The PDK used here is IHP SG13G2 with a modified .lib file: the timing, capacitance and power values were changed, while the .lef, .gds and wire RC files are unchanged. All results below are for the modified .lib, and differ from what the original PDK gives.

==> src/rtl/intc_ng_pkg.sv <==
// intc_ng_pkg: register offsets and sizing constants for intc_ng
package intc_ng_pkg;
  localparam logic [1:0] OFF_IE = 2'd0;
  localparam logic [1:0] OFF_IP = 2'd1;
  localparam logic [1:0] OFF_EDGE = 2'd2;
  localparam logic [1:0] OFF_POL = 2'd3;
  localparam int BANK_STRIDE = 4;
  localparam int MAX_INTS = 16;
endpackage

==> src/rtl/intc_ng_chan.sv <==
// intc_ng_chan: one interrupt channel (sync, optional debounce, detect, pending bit)
// INTC_NG_DEBOUNCE_EN inserts a ce-ticked glitch filter after the synchroniser.
module intc_ng_chan #(
  parameter int DEBOUNCE_CNT = 3
) (
  input  logic clk,
  input  logic rst,
  input  logic ce,
  input  logic pin,
  input  logic edge_mode,
  input  logic pol,
  input  logic w1c,
  output logic ip
);
  logic s1, s2, prev, f, act;
`ifdef INTC_NG_DEBOUNCE_EN
  localparam int CW = $clog2(DEBOUNCE_CNT + 1);
  logic [CW-1:0] cnt;
  always_ff @(posedge clk)
    if (rst) begin
      f <= pin;
      cnt <= '0;
    end else if (s2 == f) cnt <= '0;
    else if (ce) begin
      f <= (cnt == CW'(DEBOUNCE_CNT - 1)) ? s2 : f;
      cnt <= (cnt == CW'(DEBOUNCE_CNT - 1)) ? '0 : cnt + 1'b1;
    end
`else
  localparam int unused_dbc = DEBOUNCE_CNT;
  logic unused_ce;
  assign unused_ce = ce;
  assign f = s2;
`endif
  // prev tracks the filtered level only, so POL/EDGE changes cannot fake an edge
  assign act = edge_mode ? (f != prev && f == pol) : (f == pol);
  always_ff @(posedge clk)
    if (rst) begin
      s1 <= pin;
      s2 <= pin;
      prev <= pin;
      ip <= 1'b0;
    end else begin
      s1 <= pin;
      s2 <= s1;
      prev <= f;
      ip <= act ? 1'b1 : (w1c ? 1'b0 : ip);
    end
endmodule

==> src/rtl/intc_ng.sv <==
// intc_ng: CSR-mapped interrupt controller, NUM_INTS channels in 8-bit banks
// Optional debounce filter in each channel via INTC_NG_DEBOUNCE_EN.
module intc_ng
  import intc_ng_pkg::*;
#(
  parameter logic [4:0] BASE_ADDR = 5'h1c,
  parameter int NUM_INTS = 8,
  parameter logic [15:0] DFL_EDGE = {16{1'b1}},
  parameter logic [15:0] DFL_POL = {16{1'b0}},
  parameter int DEBOUNCE_CNT = 3
) (
  input  logic                clk,
  input  logic                rst,
  input  logic                ce,
  input  logic [4:0]          csr_a,
  input  logic [7:0]          csr_di,
  input  logic                csr_we,
  output logic [7:0]          csr_do,
  input  logic [NUM_INTS-1:0] ints,
  output logic                irq
);
  localparam int NB = (NUM_INTS + 7) / 8;
  localparam logic [15:0] VM = 16'((32'd1 << NUM_INTS) - 1);
  logic [MAX_INTS-1:0] ie, ip, edge_cfg, pol, bm, wd, w1c, sel;
  logic [5:0] rel;
  logic hit, bank;
  logic [1:0] off;
  assign rel = {1'b0, csr_a} - {1'b0, BASE_ADDR};
  assign hit = csr_a >= BASE_ADDR && rel < 6'(BANK_STRIDE * NB);
  assign bank = rel[2];
  assign off = rel[1:0];
  // byte-lane mask of the addressed bank, restricted to implemented channels
  assign bm = hit ? ((16'h00ff << {bank, 3'b000}) & VM) : 16'h0;
  assign wd = {2{csr_di}};
  assign w1c = (csr_we && off == OFF_IP) ? bm : 16'h0;
  assign sel = off == OFF_IE ? ie : off == OFF_IP ? ip : off == OFF_EDGE ? edge_cfg : pol;
  assign csr_do = hit ? (bank ? sel[15:8] : sel[7:0]) : 8'h00;
  always_ff @(posedge clk)
    if (rst) begin
      ie <= '0;
      edge_cfg <= DFL_EDGE & VM;
      pol <= DFL_POL & VM;
      irq <= 1'b0;
    end else begin
      ie <= (csr_we && off == OFF_IE) ? (ie & ~bm) | (wd & bm) : ie;
      edge_cfg <= (csr_we && off == OFF_EDGE) ? (edge_cfg & ~bm) | (wd & bm) : edge_cfg;
      pol <= (csr_we && off == OFF_POL) ? (pol & ~bm) | (wd & bm) : pol;
      irq <= |(ip & ie);
    end
  for (genvar i = 0; i < MAX_INTS; i++) begin : g_ch
    if (i < NUM_INTS) begin : g_on
      intc_ng_chan #(.DEBOUNCE_CNT(DEBOUNCE_CNT)) u_chan (
        .clk(clk),
        .rst(rst),
        .ce(ce),
        .pin(ints[i]),
        .edge_mode(edge_cfg[i]),
        .pol(pol[i]),
        .w1c(w1c[i]),
        .ip(ip[i])
      );
    end else begin : g_off
      assign ip[i] = 1'b0;
    end
  end
endmodule

==> config.mk <==
export PLATFORM = ihp-sg13g2
export DESIGN_NAME = intc_ng
export DESIGN_NICKNAME = d
export VERILOG_FILES = /design/src/rtl/intc_ng_pkg.sv /design/src/rtl/intc_ng_chan.sv /design/src/rtl/intc_ng.sv
export SDC_FILE = /design/constraint.sdc
export NUM_CORES = 1
export LEC_CHECK = 0
export BUFFER_PORTS_ARGS = -buffer_cell sg13g2_buf_2
export CAP_MARGIN = 20
export CORE_MARGIN = 20
export CORE_UTILIZATION = 25
export DETAILED_ROUTE_END_ITERATION = 8
export GPL_TIMING_DRIVEN = 0
export LIB_FILES = /design/modified/sg13g2_stdcell_typ_1p20V_25C.lib
export SLEW_MARGIN = 20
export SYNTH_ARGS = -nofsm -noshare
export SYNTH_HDL_FRONTEND = slang
export SYNTH_SLANG_ARGS = --single-unit
==> constraint.sdc <==
create_clock -name clk -period 0.8 [get_ports clk]
set_input_delay 0.04 -clock clk [delete_from_list [all_inputs] [get_ports clk]]
set_output_delay 0.04 -clock clk [all_outputs]
set_load 0.005 [all_outputs]
==> ihp-sg13g2_excerpts/config.mk <==
# From ihp-sg13g2/config.mk (excerpt)
# A value set with ?= is a default, which the design's own settings replace.
export DONT_USE_CELLS += \
sg13g2_lgcp_1 \
sg13g2_sighold \
sg13g2_slgcp_1 \
sg13g2_dfrbp_2
export IO_PLACER_V ?= Metal2
export IO_PLACER_H ?= Metal3
export MIN_ROUTING_LAYER    ?= Metal2
export MAX_ROUTING_LAYER    ?= Metal5
==> ihp-sg13g2_excerpts/tech.lef <==
# From ihp-sg13g2/lef/sg13g2_tech.lef (excerpt)
LAYER Metal2
  TYPE ROUTING ;
  DIRECTION VERTICAL ;
  PITCH 0.48 ;
  WIDTH 0.20 ;
END Metal2
LAYER Metal3
  TYPE ROUTING ;
  DIRECTION HORIZONTAL ;
  PITCH 0.42 ;
  WIDTH 0.20 ;
END Metal3
LAYER Metal4
  TYPE ROUTING ;
  DIRECTION VERTICAL ;
  PITCH 0.48 ;
  WIDTH 0.20 ;
END Metal4
LAYER Metal5
  TYPE ROUTING ;
  DIRECTION HORIZONTAL ;
  PITCH 0.42 ;
  WIDTH 0.20 ;
END Metal5
# From ihp-sg13g2/lef/sg13g2_stdcell.lef (excerpt)
SITE CoreSite
  CLASS CORE ;
  SIZE 0.48 BY 3.78 ;
END CoreSite
==> ihp-sg13g2_excerpts/setRC.tcl <==
# From ihp-sg13g2/setRC.tcl (excerpt)
# kohm/um and pF/um, for estimates until the routed wires are extracted.
set_layer_rc -layer Metal2 -resistance 2.53519E-03 -capacitance 1.69121E-04
set_layer_rc -layer Metal3 -resistance 1.54329E-03 -capacitance 1.82832E-04
set_layer_rc -layer Metal4 -resistance 6.31424E-04 -capacitance 1.66454E-04
set_layer_rc -layer Metal5 -resistance 6.84051E-04 -capacitance 8.57431E-05
set_wire_rc -signal -resistance 2.07259E-03 -capacitance 1.73072E-04
set_wire_rc -clock -resistance 2.48603E-03 -capacitance 1.44812E-04
==> ihp-sg13g2_excerpts/modified/cells.lib <==
/* Modified .lib (not the original IHP SG13G2 values) */
/* An excerpt, not the whole library; the values are the modified ones that the flow read. It holds,
   for a selection of cell families, the type with the most instances after synthesis of run 1. It
   also covers part of the worst setup path after synthesis of run 1. Delay tables are given for
   some arcs of that path, cut to the rows and columns near its slews and loads. Of an arc's
   conditions, only those that set its delay on the path are kept. Further tables are examples, with
   their first few index points only. Other cells, attributes and tables are omitted. */
/* /design/modified/sg13g2_stdcell_typ_1p20V_25C.lib (modified) */
library (sg13g2_stdcell_typ_1p20V_25C) {
  delay_model : table_lookup;
  capacitive_load_unit (1,pf);
  leakage_power_unit : "1pW";
  time_unit : "1ns";
  voltage_unit : "1V";
  nom_voltage : 1.2;
  power_lut_template (POWER_7x7ds1) {
    variable_1 : input_transition_time;
    variable_2 : total_output_net_capacitance;
  }
  lu_table_template (TIMING_DELAY_7x7ds1) {
    variable_1 : input_net_transition;
    variable_2 : total_output_net_capacitance;
  }
  power_lut_template (passive_POWER_7x1ds1) {
    variable_1 : input_transition_time;
  }
  cell (sg13g2_a221oi_1) {
    area : 14.5152;
    cell_leakage_power : 299.926;
    pin (Y) {
      direction : "output";
      function : "!((A1*A2)+(B1*B2)+C1)";
      timing () {
        related_pin : "A1";
        timing_sense : negative_unate;
        timing_type : combinational;
        cell_rise (TIMING_DELAY_7x7ds1) {
          index_1 ("0.0186, 0.0966, 0.174");
          index_2 ("0.001, 0.0234");
          values ( \
            "0.0768888, 0.221292", \
            "0.0972986, 0.243216", \
            "0.111464, 0.259742" \
          );
        }
      }
    }
    pin (A1) {
      direction : "input";
      capacitance : 0.00329287;
    }
    pin (A2) {
      direction : "input";
      capacitance : 0.00333274;
    }
    pin (B1) {
      direction : "input";
      capacitance : 0.00324623;
    }
    pin (B2) {
      direction : "input";
      capacitance : 0.00335285;
    }
    pin (C1) {
      direction : "input";
      capacitance : 0.00317005;
    }
  }
  cell (sg13g2_and4_1) {
    area : 14.5152;
    cell_leakage_power : 379.772;
    pin (X) {
      direction : "output";
      function : "(A*B*C*D)";
      timing () {
        related_pin : "A";
        timing_sense : positive_unate;
        timing_type : combinational;
        cell_rise (TIMING_DELAY_7x7ds1) {
          index_1 ("0.0186, 0.0966");
          index_2 ("0.001, 0.0234, 0.039");
          values ( \
            "0.0659941, 0.114057, 0.140486", \
            "0.0834388, 0.1319, 0.158282" \
          );
        }
      }
    }
    pin (A) {
      direction : "input";
      capacitance : 0.00241717;
    }
    pin (B) {
      direction : "input";
      capacitance : 0.00254571;
    }
    pin (C) {
      direction : "input";
      capacitance : 0.00254101;
    }
    pin (D) {
      direction : "input";
      capacitance : 0.00254913;
    }
  }
  cell (sg13g2_buf_1) {
    area : 7.2576;
    cell_leakage_power : 260.348;
    pin (X) {
      direction : "output";
      function : "A";
    }
    pin (A) {
      direction : "input";
      capacitance : 0.00294241;
    }
  }
  cell (sg13g2_buf_2) {
    area : 9.072;
    pin (X) {
      direction : "output";
      function : "A";
      timing () {
        related_pin : "A";
        timing_sense : positive_unate;
        timing_type : combinational;
        cell_fall (TIMING_DELAY_7x7ds1) {
          index_1 ("0.0186, 0.0966, 0.174");
          index_2 ("0.0468, 0.078");
          values ( \
            "0.0808949, 0.104086", \
            "0.105698, 0.128946", \
            "0.122699, 0.146047" \
          );
        }
      }
    }
    pin (A) {
      direction : "input";
      capacitance : 0.00340504;
    }
  }
  cell (sg13g2_dfrbpq_1) {
    area : 48.9888;
    cell_leakage_power : 699.407;
    pin (Q) {
      direction : "output";
      function : "IQ";
      timing () {
        related_pin : "CLK";
        timing_sense : non_unate;
        timing_type : rising_edge;
        cell_rise (TIMING_DELAY_7x7ds1) {
          index_1 ("0.0186, 0.0966, 0.174");
          index_2 ("0.001, 0.0234");
          values ( \
            "0.112545, 0.15952", \
            "0.139596, 0.186985", \
            "0.158077, 0.20538" \
          );
        }
      }
    }
    pin (CLK) {
      direction : "input";
      capacitance : 0.00360058;
      internal_power () {
        rise_power (passive_POWER_7x1ds1) {
          index_1 ("0.0186, 0.0966");
          values ( \
            "0.00938978, 0.00906142" \
          );
        }
      }
    }
    pin (D) {
      direction : "input";
      capacitance : 0.00184551;
    }
    pin (RESET_B) {
      direction : "input";
      capacitance : 0.00661266;
    }
    ff (IQ,IQN) {
      clear : "RESET_B'";
      clocked_on : "CLK";
      next_state : "D";
    }
  }
  cell (sg13g2_mux2_1) {
    area : 18.144;
    cell_leakage_power : 578.897;
    pin (X) {
      direction : "output";
      function : "(!S*A0)+(S*A1)";
      timing () {
        related_pin : "S";
        timing_sense : negative_unate;
        timing_type : combinational;
        when : "(A0 * !A1)";
        cell_fall (TIMING_DELAY_7x7ds1) {
          index_1 ("0.174, 0.3294, 0.6408");
          index_2 ("0.001, 0.0234");
          values ( \
            "0.112094, 0.150309", \
            "0.129794, 0.168063", \
            "0.155682, 0.193965" \
          );
        }
      }
      internal_power () {
        related_pin : "S";
        rise_power (POWER_7x7ds1) {
          index_1 ("0.0186, 0.0966");
          index_2 ("0.001, 0.0234");
          values ( \
            "0.00816909, 0.00851163", \
            "0.00808689, 0.00841206" \
          );
        }
      }
    }
    pin (A0) {
      direction : "input";
      capacitance : 0.00336447;
    }
    pin (A1) {
      direction : "input";
      capacitance : 0.00349038;
    }
    pin (S) {
      direction : "input";
      capacitance : 0.00611088;
    }
  }
  cell (sg13g2_nand2_1) {
    area : 7.2576;
    cell_leakage_power : 121.868;
    pin (Y) {
      direction : "output";
      function : "!(A*B)";
      timing () {
        related_pin : "A";
        timing_sense : negative_unate;
        timing_type : combinational;
        cell_rise (TIMING_DELAY_7x7ds1) {
          index_1 ("0.0186, 0.0966");
          index_2 ("0.001, 0.0234, 0.039");
          values ( \
            "0.0120405, 0.046036, 0.0689509", \
            "0.023164, 0.0686419, 0.0923742" \
          );
        }
      }
    }
    pin (A) {
      direction : "input";
      capacitance : 0.00392486;
    }
    pin (B) {
      direction : "input";
      capacitance : 0.00405024;
    }
  }
  cell (sg13g2_nor2b_1) {
    area : 9.072;
    cell_leakage_power : 311.317;
    pin (Y) {
      direction : "output";
      function : "!(A+!B_N)";
      internal_power () {
        related_pin : "B_N";
        rise_power (POWER_7x7ds1) {
          index_1 ("0.0186, 0.0966, 0.174");
          index_2 ("0.001, 0.0234, 0.039");
          values ( \
            "0.00362365, 0.00376256, 0.00375264", \
            "0.0035409, 0.00371871, 0.00379651", \
            "0.00351321, 0.00367652, 0.00368219" \
          );
        }
      }
    }
    pin (A) {
      direction : "input";
      capacitance : 0.0040344;
    }
    pin (B_N) {
      direction : "input";
      capacitance : 0.00312698;
    }
  }
  cell (sg13g2_nor3_2) {
    area : 16.3296;
    pin (Y) {
      direction : "output";
      function : "!(A+B+C)";
      timing () {
        related_pin : "A";
        timing_sense : negative_unate;
        timing_type : combinational;
        cell_rise (TIMING_DELAY_7x7ds1) {
          index_1 ("0.0186, 0.0966");
          index_2 ("0.0468, 0.078");
          values ( \
            "0.263532, 0.395356", \
            "0.289796, 0.422097" \
          );
        }
      }
    }
    pin (A) {
      direction : "input";
      capacitance : 0.00794837;
    }
    pin (B) {
      direction : "input";
      capacitance : 0.00793748;
    }
    pin (C) {
      direction : "input";
      capacitance : 0.00768915;
    }
  }
  cell (sg13g2_o21ai_1) {
    area : 9.072;
    cell_leakage_power : 186.161;
    pin (Y) {
      direction : "output";
      function : "!((A1+A2)*B1)";
      timing () {
        related_pin : "A1";
        timing_sense : negative_unate;
        timing_type : combinational;
        cell_rise (TIMING_DELAY_7x7ds1) {
          index_1 ("0.0186, 0.0966, 0.174");
          index_2 ("0.001, 0.0234, 0.039");
          values ( \
            "0.0474575, 0.158775, 0.234999", \
            "0.0676973, 0.181783, 0.258207", \
            "0.0808576, 0.201473, 0.278177" \
          );
        }
      }
    }
    pin (A1) {
      direction : "input";
      capacitance : 0.00357384;
    }
    pin (A2) {
      direction : "input";
      capacitance : 0.00354104;
    }
    pin (B1) {
      direction : "input";
      capacitance : 0.00340221;
    }
  }
  cell (sg13g2_or2_1) {
    area : 9.072;
    cell_leakage_power : 165.449;
    pin (X) {
      direction : "output";
      function : "(A+B)";
      timing () {
        related_pin : "A";
        timing_sense : positive_unate;
        timing_type : combinational;
        cell_rise (TIMING_DELAY_7x7ds1) {
          index_1 ("0.0186, 0.0966, 0.174");
          index_2 ("0.001, 0.0234, 0.039");
          values ( \
            "0.03382, 0.0734046, 0.0994644", \
            "0.0561182, 0.0960168, 0.122108", \
            "0.0704982, 0.110918, 0.136985" \
          );
        }
      }
    }
    pin (A) {
      direction : "input";
      capacitance : 0.00227125;
    }
    pin (B) {
      direction : "input";
      capacitance : 0.00211335;
    }
  }
  cell (sg13g2_tiehi) {
    area : 7.2576;
    cell_leakage_power : 123.681;
    pin (L_HI) {
      direction : "output";
      function : "1";
    }
  }
  cell (sg13g2_xnor2_1) {
    area : 14.5152;
    cell_leakage_power : 389.534;
    pin (Y) {
      direction : "output";
      function : "!(A^B)";
      timing () {
        related_pin : "A";
        timing_sense : non_unate;
        timing_type : combinational;
        cell_rise (TIMING_DELAY_7x7ds1) {
          index_1 ("0.0186, 0.0966");
          index_2 ("0.001, 0.0234, 0.039");
          values ( \
            "0.0342695, 0.117441, 0.174099", \
            "0.0516208, 0.137707, 0.194594" \
          );
        }
      }
    }
    pin (A) {
      direction : "input";
      capacitance : 0.0062964;
    }
    pin (B) {
      direction : "input";
      capacitance : 0.00569891;
    }
  }
}
# results with the modified .lib
Use of the excerpt's cells after synthesis of run 1:

Cells by type
* dfrbpq_1: count 57, area of all instances 2792.4 sq um
* mux2_1: count 40, area of all instances 725.8 sq um
* nor2b_1: count 34, area of all instances 308.4 sq um
* or2_1: count 23, area of all instances 208.7 sq um
* nand2_1: count 9, area of all instances 65.3 sq um
* a221oi_1: count 7, area of all instances 101.6 sq um
* xnor2_1: count 7, area of all instances 101.6 sq um
* buf_1: count 7, area of all instances 50.8 sq um
* nor3_2: count 2, area of all instances 32.7 sq um
* and4_1: count 1, area of all instances 14.5 sq um
* buf_2: count 1, area of all instances 9.1 sq um
* o21ai_1: count 1, area of all instances 9.1 sq um
* tiehi: count 1, area of all instances 7.3 sq um
* other types (12): count 32, area of all instances 580.4 sq um
* all cells: count 222, area of all instances 5007.6 sq um

Cell delays on the worst setup path before layout of run 1:

Ideal clock, no wire load.

* path kind: input to register
* input arrival: 0.0400 ns

Arc by arc
* buf_2: pins A->X, transitions fall->fall, input slew 0.0000 ns, fanout 10, load 0.0662 pF, arc delay 0.0894 ns, output arrival 0.1294 ns
* nor3_2: pins A->Y, transitions fall->rise, input slew 0.0729 ns, fanout 8, load 0.0493 pF, arc delay 0.2925 ns, output arrival 0.4219 ns
* mux2_1: pins S->X, transitions rise->fall, input slew 0.3236 ns, fanout 1, load 0.0019 pF, arc delay 0.1306 ns, output arrival 0.5525 ns

* arrival: 0.5525 ns
* required time: 0.7155 ns
* path slack: 0.1630 ns

# results with the modified .lib
==> flow_metrics.py, run 1 <==
metrics = {
    "status": {
        "status": "complete, but fails checks",
        "violations": "fanout limit",
    },
    "sta": {
        "min_period_over_period_pct": 88.9,
        "hold_violations": 0,
        "setup_viol": 0,
        "rsz0062_at_grt": "no",
        "max_slew_margin_pct": 82.6,
        "skew_ns": 0.0161,
        "max_freq_mhz": 1410,
        "drv_fanout": 1,
        "maxSlewViolCount": 0,
        "layout_min_cycle_time_ns": 0.711,
        "worst_pin_slew_ns": 0.435,
    },
    "power_and_ir_drop": {
        "combinationalPowerShare_pct": 6.0,
        "ir_drop_v": 0.0142,
        "swShare_pct": 21.4,
        "p_leak_uw": 1.74,
        "p_switching_uw": 1640,
        "power.internal_uw": 6020,
        "power.density_mw_per_mm2": 1110,
        "share_seq_of_total_power_pct": 44.4,
        "pwr-share-clk_pct": 49.6,
    },
    "synthesis": {
        "synthTopCellsByCount": "dfrbpq_1 (57), mux2_1 (40), nor2b_1 (34), or2_1 (23), nand2_1 (9)",
        "yosysSeqAreaShare_pct": 55.8,
        "syn_area_mm2": 0.00501,
        "synth_area_leaders": "dfrbpq_1 (56%), mux2_1 (14%), nor2b_1 (6.2%)",
        "synth_top_cell_area_share_pct": 55.8,
        "synth-seq-cells": 57,
        "syn_avg_cell_area_um2": 22.6,
        "syn_inst": 222,
        "synth.distinct_cells": 25,
        "yosys.area.top_type": "dfrbpq_1",
        "synth_top_flop_cell": "dfrbpq_1",
        "ys_warn_count": 1,
        "synth.most_common_cell": "dfrbpq_1",
    },
    "placement": {
        "placed_area_mm2": 0.00577,
        "dp_cells": 319,
        "hpwl_um": 7240,
        "numPortBuffers": 31,
        "place.gp.congestion": 0.498,
    },
    "die": {
        "rows": 36,
        "die_x_um": 182,
        "core_area_mm2": 0.0192,
        "ios": 34,
        "die_area_mm2": 0.0330,
        "nWellTaps": 0,
        "start_util_pct": 26.1,
        "die_y_um": 182,
    },
    "grt": {
        "grt_pass1_vias": 2168,
        "grt_use_total_pct": 4.23,
        "grt_first_pass_wirelength_um": 14800,
        "grt_overflow": 0,
        "grt_max_degree": 17,
        "antenna_found_initial": 0,
    },
    "drt": {
        "finalWirelength_um": 9630,
        "drc_errors": 0,
        "via_per_inst": 5.25,
        "ant_nets": 0,
        "vias": 1918,
        "wl_per_cell_um": 26.4,
        "drtIter0Drc": 41,
        "drtPass1Iterations": 4,
    },
    "clock_network": {
        "numCtsBuffers": 17,
        "clockRootBuffer": "buf_8",
        "tritoncts": "built",
        "worstSkewPairLatency_ns": 0.21,
        "clk_pin_slew_ns": 0.02,
        "cts.sinks": 57,
        "clockBufferDepth": 2,
        "htree_num_levels": 4,
    },
    "critical_path": {
        "arrival_ns": 0.82,
        "crit_type": "in2reg",
        "end_kind": "flip-flop",
        "r2r_setup_slack_ns": 0.31,
        "crit_family": "compound AO/OA/AOI/OAI gates",
        "startpoint_type": "input pin",
        "cp_max_fo": 8,
        "crit_path_max_incr_delay_ns": 0.26,
        "cp.depth": 6,
        "worstPathRequired_ns": 0.91,
        "critical_path.cell_chain": "buf_2, buf_8, buf_1, nor2b_1, a21oi_1, a21o_1",
        "reg2reg_depth": 3,
        "slowest_stage": "a21oi_1",
        "critPathBufInv": 3,
    },
    "final_layout": {
        "areaGrowthSynthToFinish_pct": 37.9,
        "utilization_pct": 36.0,
        "fill_cells": 1187,
        "antennaDiodeCount": 0,
        "design_area_mm2": 0.00690,
        "finalNonFillerCells": 365,
        "drive_gt1_share_pct": 16.4,
        "final_nets": 385,
    },
    "flow_run": {
        "maxCapViolCount": 0,
    },
    "min_path": {
        "hold_depth": 3,
        "hp-class": "in2reg",
    },
}
[per-stage QoR]
step | power [uW] | setup WS [ns] | hold slack [ns] | setup TNS (ns)
6_report | 7660 | 0.0890 | 0.0300 | 0
3_3_place_gp | 3800 | -0.0854 | 0.111 | -1.10
2_1_floorplan | 3680 | 0.163 | 0.0632 | 0
5_1_grt | 7910 | 0.00690 | 0.00261 | 0
4_1_cts | 7720 | 0.0357 | 0.0188 | 0
3_5_place_dp | 3820 | -0.320 | 0.113 | -6.08
[worst register-to-register path: cells and delay by family, from the launching register on]
family          cells  stage delay (ns)
flops               1             0.15
compound gates      2             0.18
simple gates        1             0.07
[flip-flops by register name (all words and copies together), names as in the netlist]
name and cells:
edge_cfg 8, g_ch.g_on.u_chan.f 8, g_ch.g_on.u_chan.ip 8, g_ch.g_on.u_chan.prev 8, g_ch.g_on.u_chan.s1 8, ie 8, irq 1, pol 8
[layer usage]
metal	vias to the layer above	wire length, um	track usage [%]
Metal1	1070	-	-
Metal2	842	4880	9.27
Metal3	6	4730	7.78
Metal4	0	19	0
Metal5	-	0	0
[cell type report]
type	count	area (um2)	area share (%)
flip-flops and latches	57	2790	40.4
multi-input cells	154	2120	30.7
clock buffers	17	749	10.9
repair buffers	63	695	10.1
tie cells	57	414	5.99
plain buffers	10	98.0	1.42
clock inverters	7	38.1	0.552
[layout by cell type (no fill, tap or decap)]
| cell type | n |
|---|---|
| nor3_2 | 2 |
| o21ai_1 | 1 |
| dlygate4sd3_1 | 17 |
| nor2_2 | 1 |
| a21oi_1 | 2 |
| xnor2_1 | 7 |
| or2_1 | 23 |
| buf_2 | 34 |
| mux4_1 | 8 |
| and2_1 | 1 |
| nand3_1 | 1 |
| buf_8 | 3 |
| tiehi | 57 |
| mux2_1 | 40 |
| nor2_1 | 1 |
| nor2b_2 | 2 |
| a22oi_1 | 5 |
| nand2b_1 | 2 |
| a21o_1 | 7 |
| buf_16 | 16 |
| dfrbpq_1 | 57 |
| a221oi_1 | 7 |
| inv_1 | 7 |
| nand2_1 | 9 |
| nor2b_1 | 32 |
| and4_1 | 1 |
| buf_4 | 2 |
| nand4_1 | 2 |
| buf_1 | 18 |
[power groups by stage]
| stage | sequential (uW) | clock, uW | combinational (uW) |
|---|---|---|---|
| final | 3400 | 3800 | 456 |
| after global routing | 3410 | 4000 | 501 |
| after CTS | 3400 | 3860 | 452 |
| after detailed placement | 3420 | 0 | 405 |
| after global placement | 3420 | 0 | 382 |
| after floorplan | 3400 | 0 | 285 |
[worst paths after layout]
path                          start                      to
min                             rst             edge_cfg[2]
max                        csr_a[1]  g_ch[0].g_on.u_chan.ip
min reg2reg  g_ch[3].g_on.u_chan.s1   g_ch[3].g_on.u_chan.f
max reg2reg                  pol[5]  g_ch[5].g_on.u_chan.ip
[cell families (layout without fill, tap and decap cells)]
logic type	count (synthesis)	after routing	synth area share, %
simple gates	77	77	14.1
buf+inv	10	97	1.96
compound gates	22	22	5.43
xor+xnor	7	7	2.03
other cells	1	57	0.145
mux	48	48	20.6
flops	57	57	55.8
[what timing repair did]
item | 4_1_cts | 5_1_grt
setup buffers | 2 | 3
hold buffers | 16 | 1
resized for setup | 0 | 4
pin swaps | 1 | 2
endpoints found under the setup margin | 8 | 7
hold endpoints to repair | 32 | 1
Note: power is estimated with default switching activity, not from simulation.
==> run 2, diff against run 1 <==
--- a/config.mk
+++ b/config.mk
@@ -9,6 +9,7 @@
 export CAP_MARGIN = 20
 export CORE_MARGIN = 20
 export CORE_UTILIZATION = 25
+export CTS_BUF_LIST = sg13g2_buf_8
 export DETAILED_ROUTE_END_ITERATION = 8
 export GPL_TIMING_DRIVEN = 0
 export LIB_FILES = /design/modified/sg13g2_stdcell_typ_1p20V_25C.lib
# results with the modified .lib
==> flow_metrics.py, run 2 (synthesized netlist as in run 1, its figures left out) <==
metrics = {
    "sta": {
        "min_period_over_period_pct": 93.2,
        "max_slew_margin_pct": 88.9,
        "final.setup.tns_ns": 0,
        "layout_min_cycle_time_ns": 0.745,
        "setup_viol": 0,
        "setup_ws_ns": 0.0545,
        "hold_violations": 0,
        "skew_ns": 0.00977,
        "maxSlewViolCount": 0,
        "drv_fanout": 1,
        "holdWs_ns": 0.0489,
        "worst_pin_slew_ns": 0.278,
        "rsz0062_at_grt": "no",
        "max_freq_mhz": 1340,
    },
    "placement": {
        "pre_cts_slack_ns": -0.320,
        "place.gp.congestion": 0.498,
        "hpwl_um": 7240,
        "numPortBuffers": 31,
    },
    "final_layout": {
        "areaGrowthSynthToFinish_pct": 28.0,
        "final_nets": 376,
        "antennaDiodeCount": 0,
        "layout_common_cells": "dfrbpq_1 (57), tiehi (57), mux2_1 (40)",
        "fill_cells": 1220,
        "utilization_pct": 33.4,
        "drive_gt1_share_pct": 16.3,
    },
    "status": {
        "violations": "fanout limit",
        "status": "complete, but fails checks",
    },
    "clock_network": {
        "worstSkewPairLatency_ns": 0.16,
        "clockRootBuffer": "buf_8",
        "clockBufferDepth": 2,
        "tritoncts": "built",
        "clk_pin_slew_ns": 0.02,
        "numCtsBuffers": 17,
        "cts.sinks": 57,
        "htree_num_levels": 4,
    },
    "power_and_ir_drop": {
        "p_total_uw": 6170,
        "p_leak_uw": 1.77,
        "ir_drop_v": 0.00554,
        "power.density_mw_per_mm2": 962,
    },
    "critical_path": {
        "cp_max_fo": 8,
        "end_kind": "primary output",
        "slowest_stage": "buf_1",
        "crit_path_frequent_cell": "buf_2",
        "critical_path.cell_chain": "buf_2, buf_2, buf_1, mux4_1, nor2b_1, buf_2",
        "crit_path_max_incr_delay_ns": 0.21,
        "arrival_ns": 0.71,
        "startpoint_type": "input pin",
        "worstPathRequired_ns": 0.76,
        "crit_type": "in2out",
    },
    "grt": {
        "grt_max_degree": 17,
        "grt_pass1_vias": 2147,
        "antenna_found_initial": 0,
        "grt_overflow": 0,
        "grt_first_pass_wirelength_um": 14800,
        "grt_use_total_pct": 4.24,
    },
    "die": {
        "die_area_mm2": 0.0330,
        "die_y_um": 182,
        "core_area_mm2": 0.0192,
        "start_util_pct": 26.1,
        "die_x_um": 182,
        "ios": 34,
        "rows": 36,
        "nWellTaps": 0,
    },
    "min_path": {
        "hp-class": "in2reg",
    },
    "drt": {
        "ant_nets": 0,
        "drc_errors": 0,
        "vias": 1897,
        "via_per_inst": 5.33,
        "finalWirelength_um": 9670,
        "drtIter0Drc": 52,
        "wl_per_cell_um": 27.2,
        "drtPass1Iterations": 3,
    },
    "flow_run": {
        "maxCapViolCount": 0,
    },
}
## run 2: per-layer routing
| layer | GRT usage [%] | wire length [um] | up-vias |
|---|---|---|---|
| Metal1 | - | - | 1046 |
| Metal2 | 9.15 | 4870 | 845 |
| Metal3 | 7.90 | 4790 | 6 |
| Metal4 | 0 | 10 | 0 |
| Metal5 | 0 | 0 | - |
## run 2: cell type report
class	instances	area [um2]	share of cell area (%)
repair buffers	54	552	8.60
flip-flops and latches	57	2790	43.6
clock buffers	17	401	6.26
plain buffers	10	98.0	1.53
multi-input cells	154	2120	33.0
tie cells	57	414	6.45
clock inverters	7	38.1	0.594
## run 2: repair_timing
item	4_1_cts	5_1_grt
pin swaps	3	0
hold endpoints to repair	10	0
setup endpoints to repair	19	5
setup buffers	5	0
resized for setup	0	1
hold buffers	8	0
## run 2: worst max-delay path, delay by kind of cell
| family | cells | cell delay [ns] |
|---|---|---|
| buffers and inverters | 4 | 0.40 |
| multiplexers | 1 | 0.13 |
| AND/OR/NAND/NOR | 1 | 0.14 |
## run 2: where the power goes
| group | total, uW | switching [uW] | internal, uW |
|---|---|---|---|
| clock network | 2340 | 1050 | 1290 |
| logic | 431 | 215 | 215 |
| registers | 3400 | 58.5 | 3340 |
| total | 6170 | 1320 | 4840 |
## run 2: worst paths after layout
check	start	end	slack, ns	cells after the start
worst max-delay path	csr_a[0]	csr_do[7]	0.05	6
worst max register to register	pol[5]	g_ch[5].g_on.u_chan.ip	0.31	3
worst min-delay path	csr_di[5]	edge_cfg[5]	0.05	3
worst min register to register	g_ch[3].g_on.u_chan.s1	g_ch[3].g_on.u_chan.f	0.20	1
## run 2: per-stage QoR
stage               cell area, um2  instances
finish                        6410        356
global route                  6410        356
CTS                           6400        356
detailed placement            5770        319
global placement              5700        309
floorplan                     5410        278
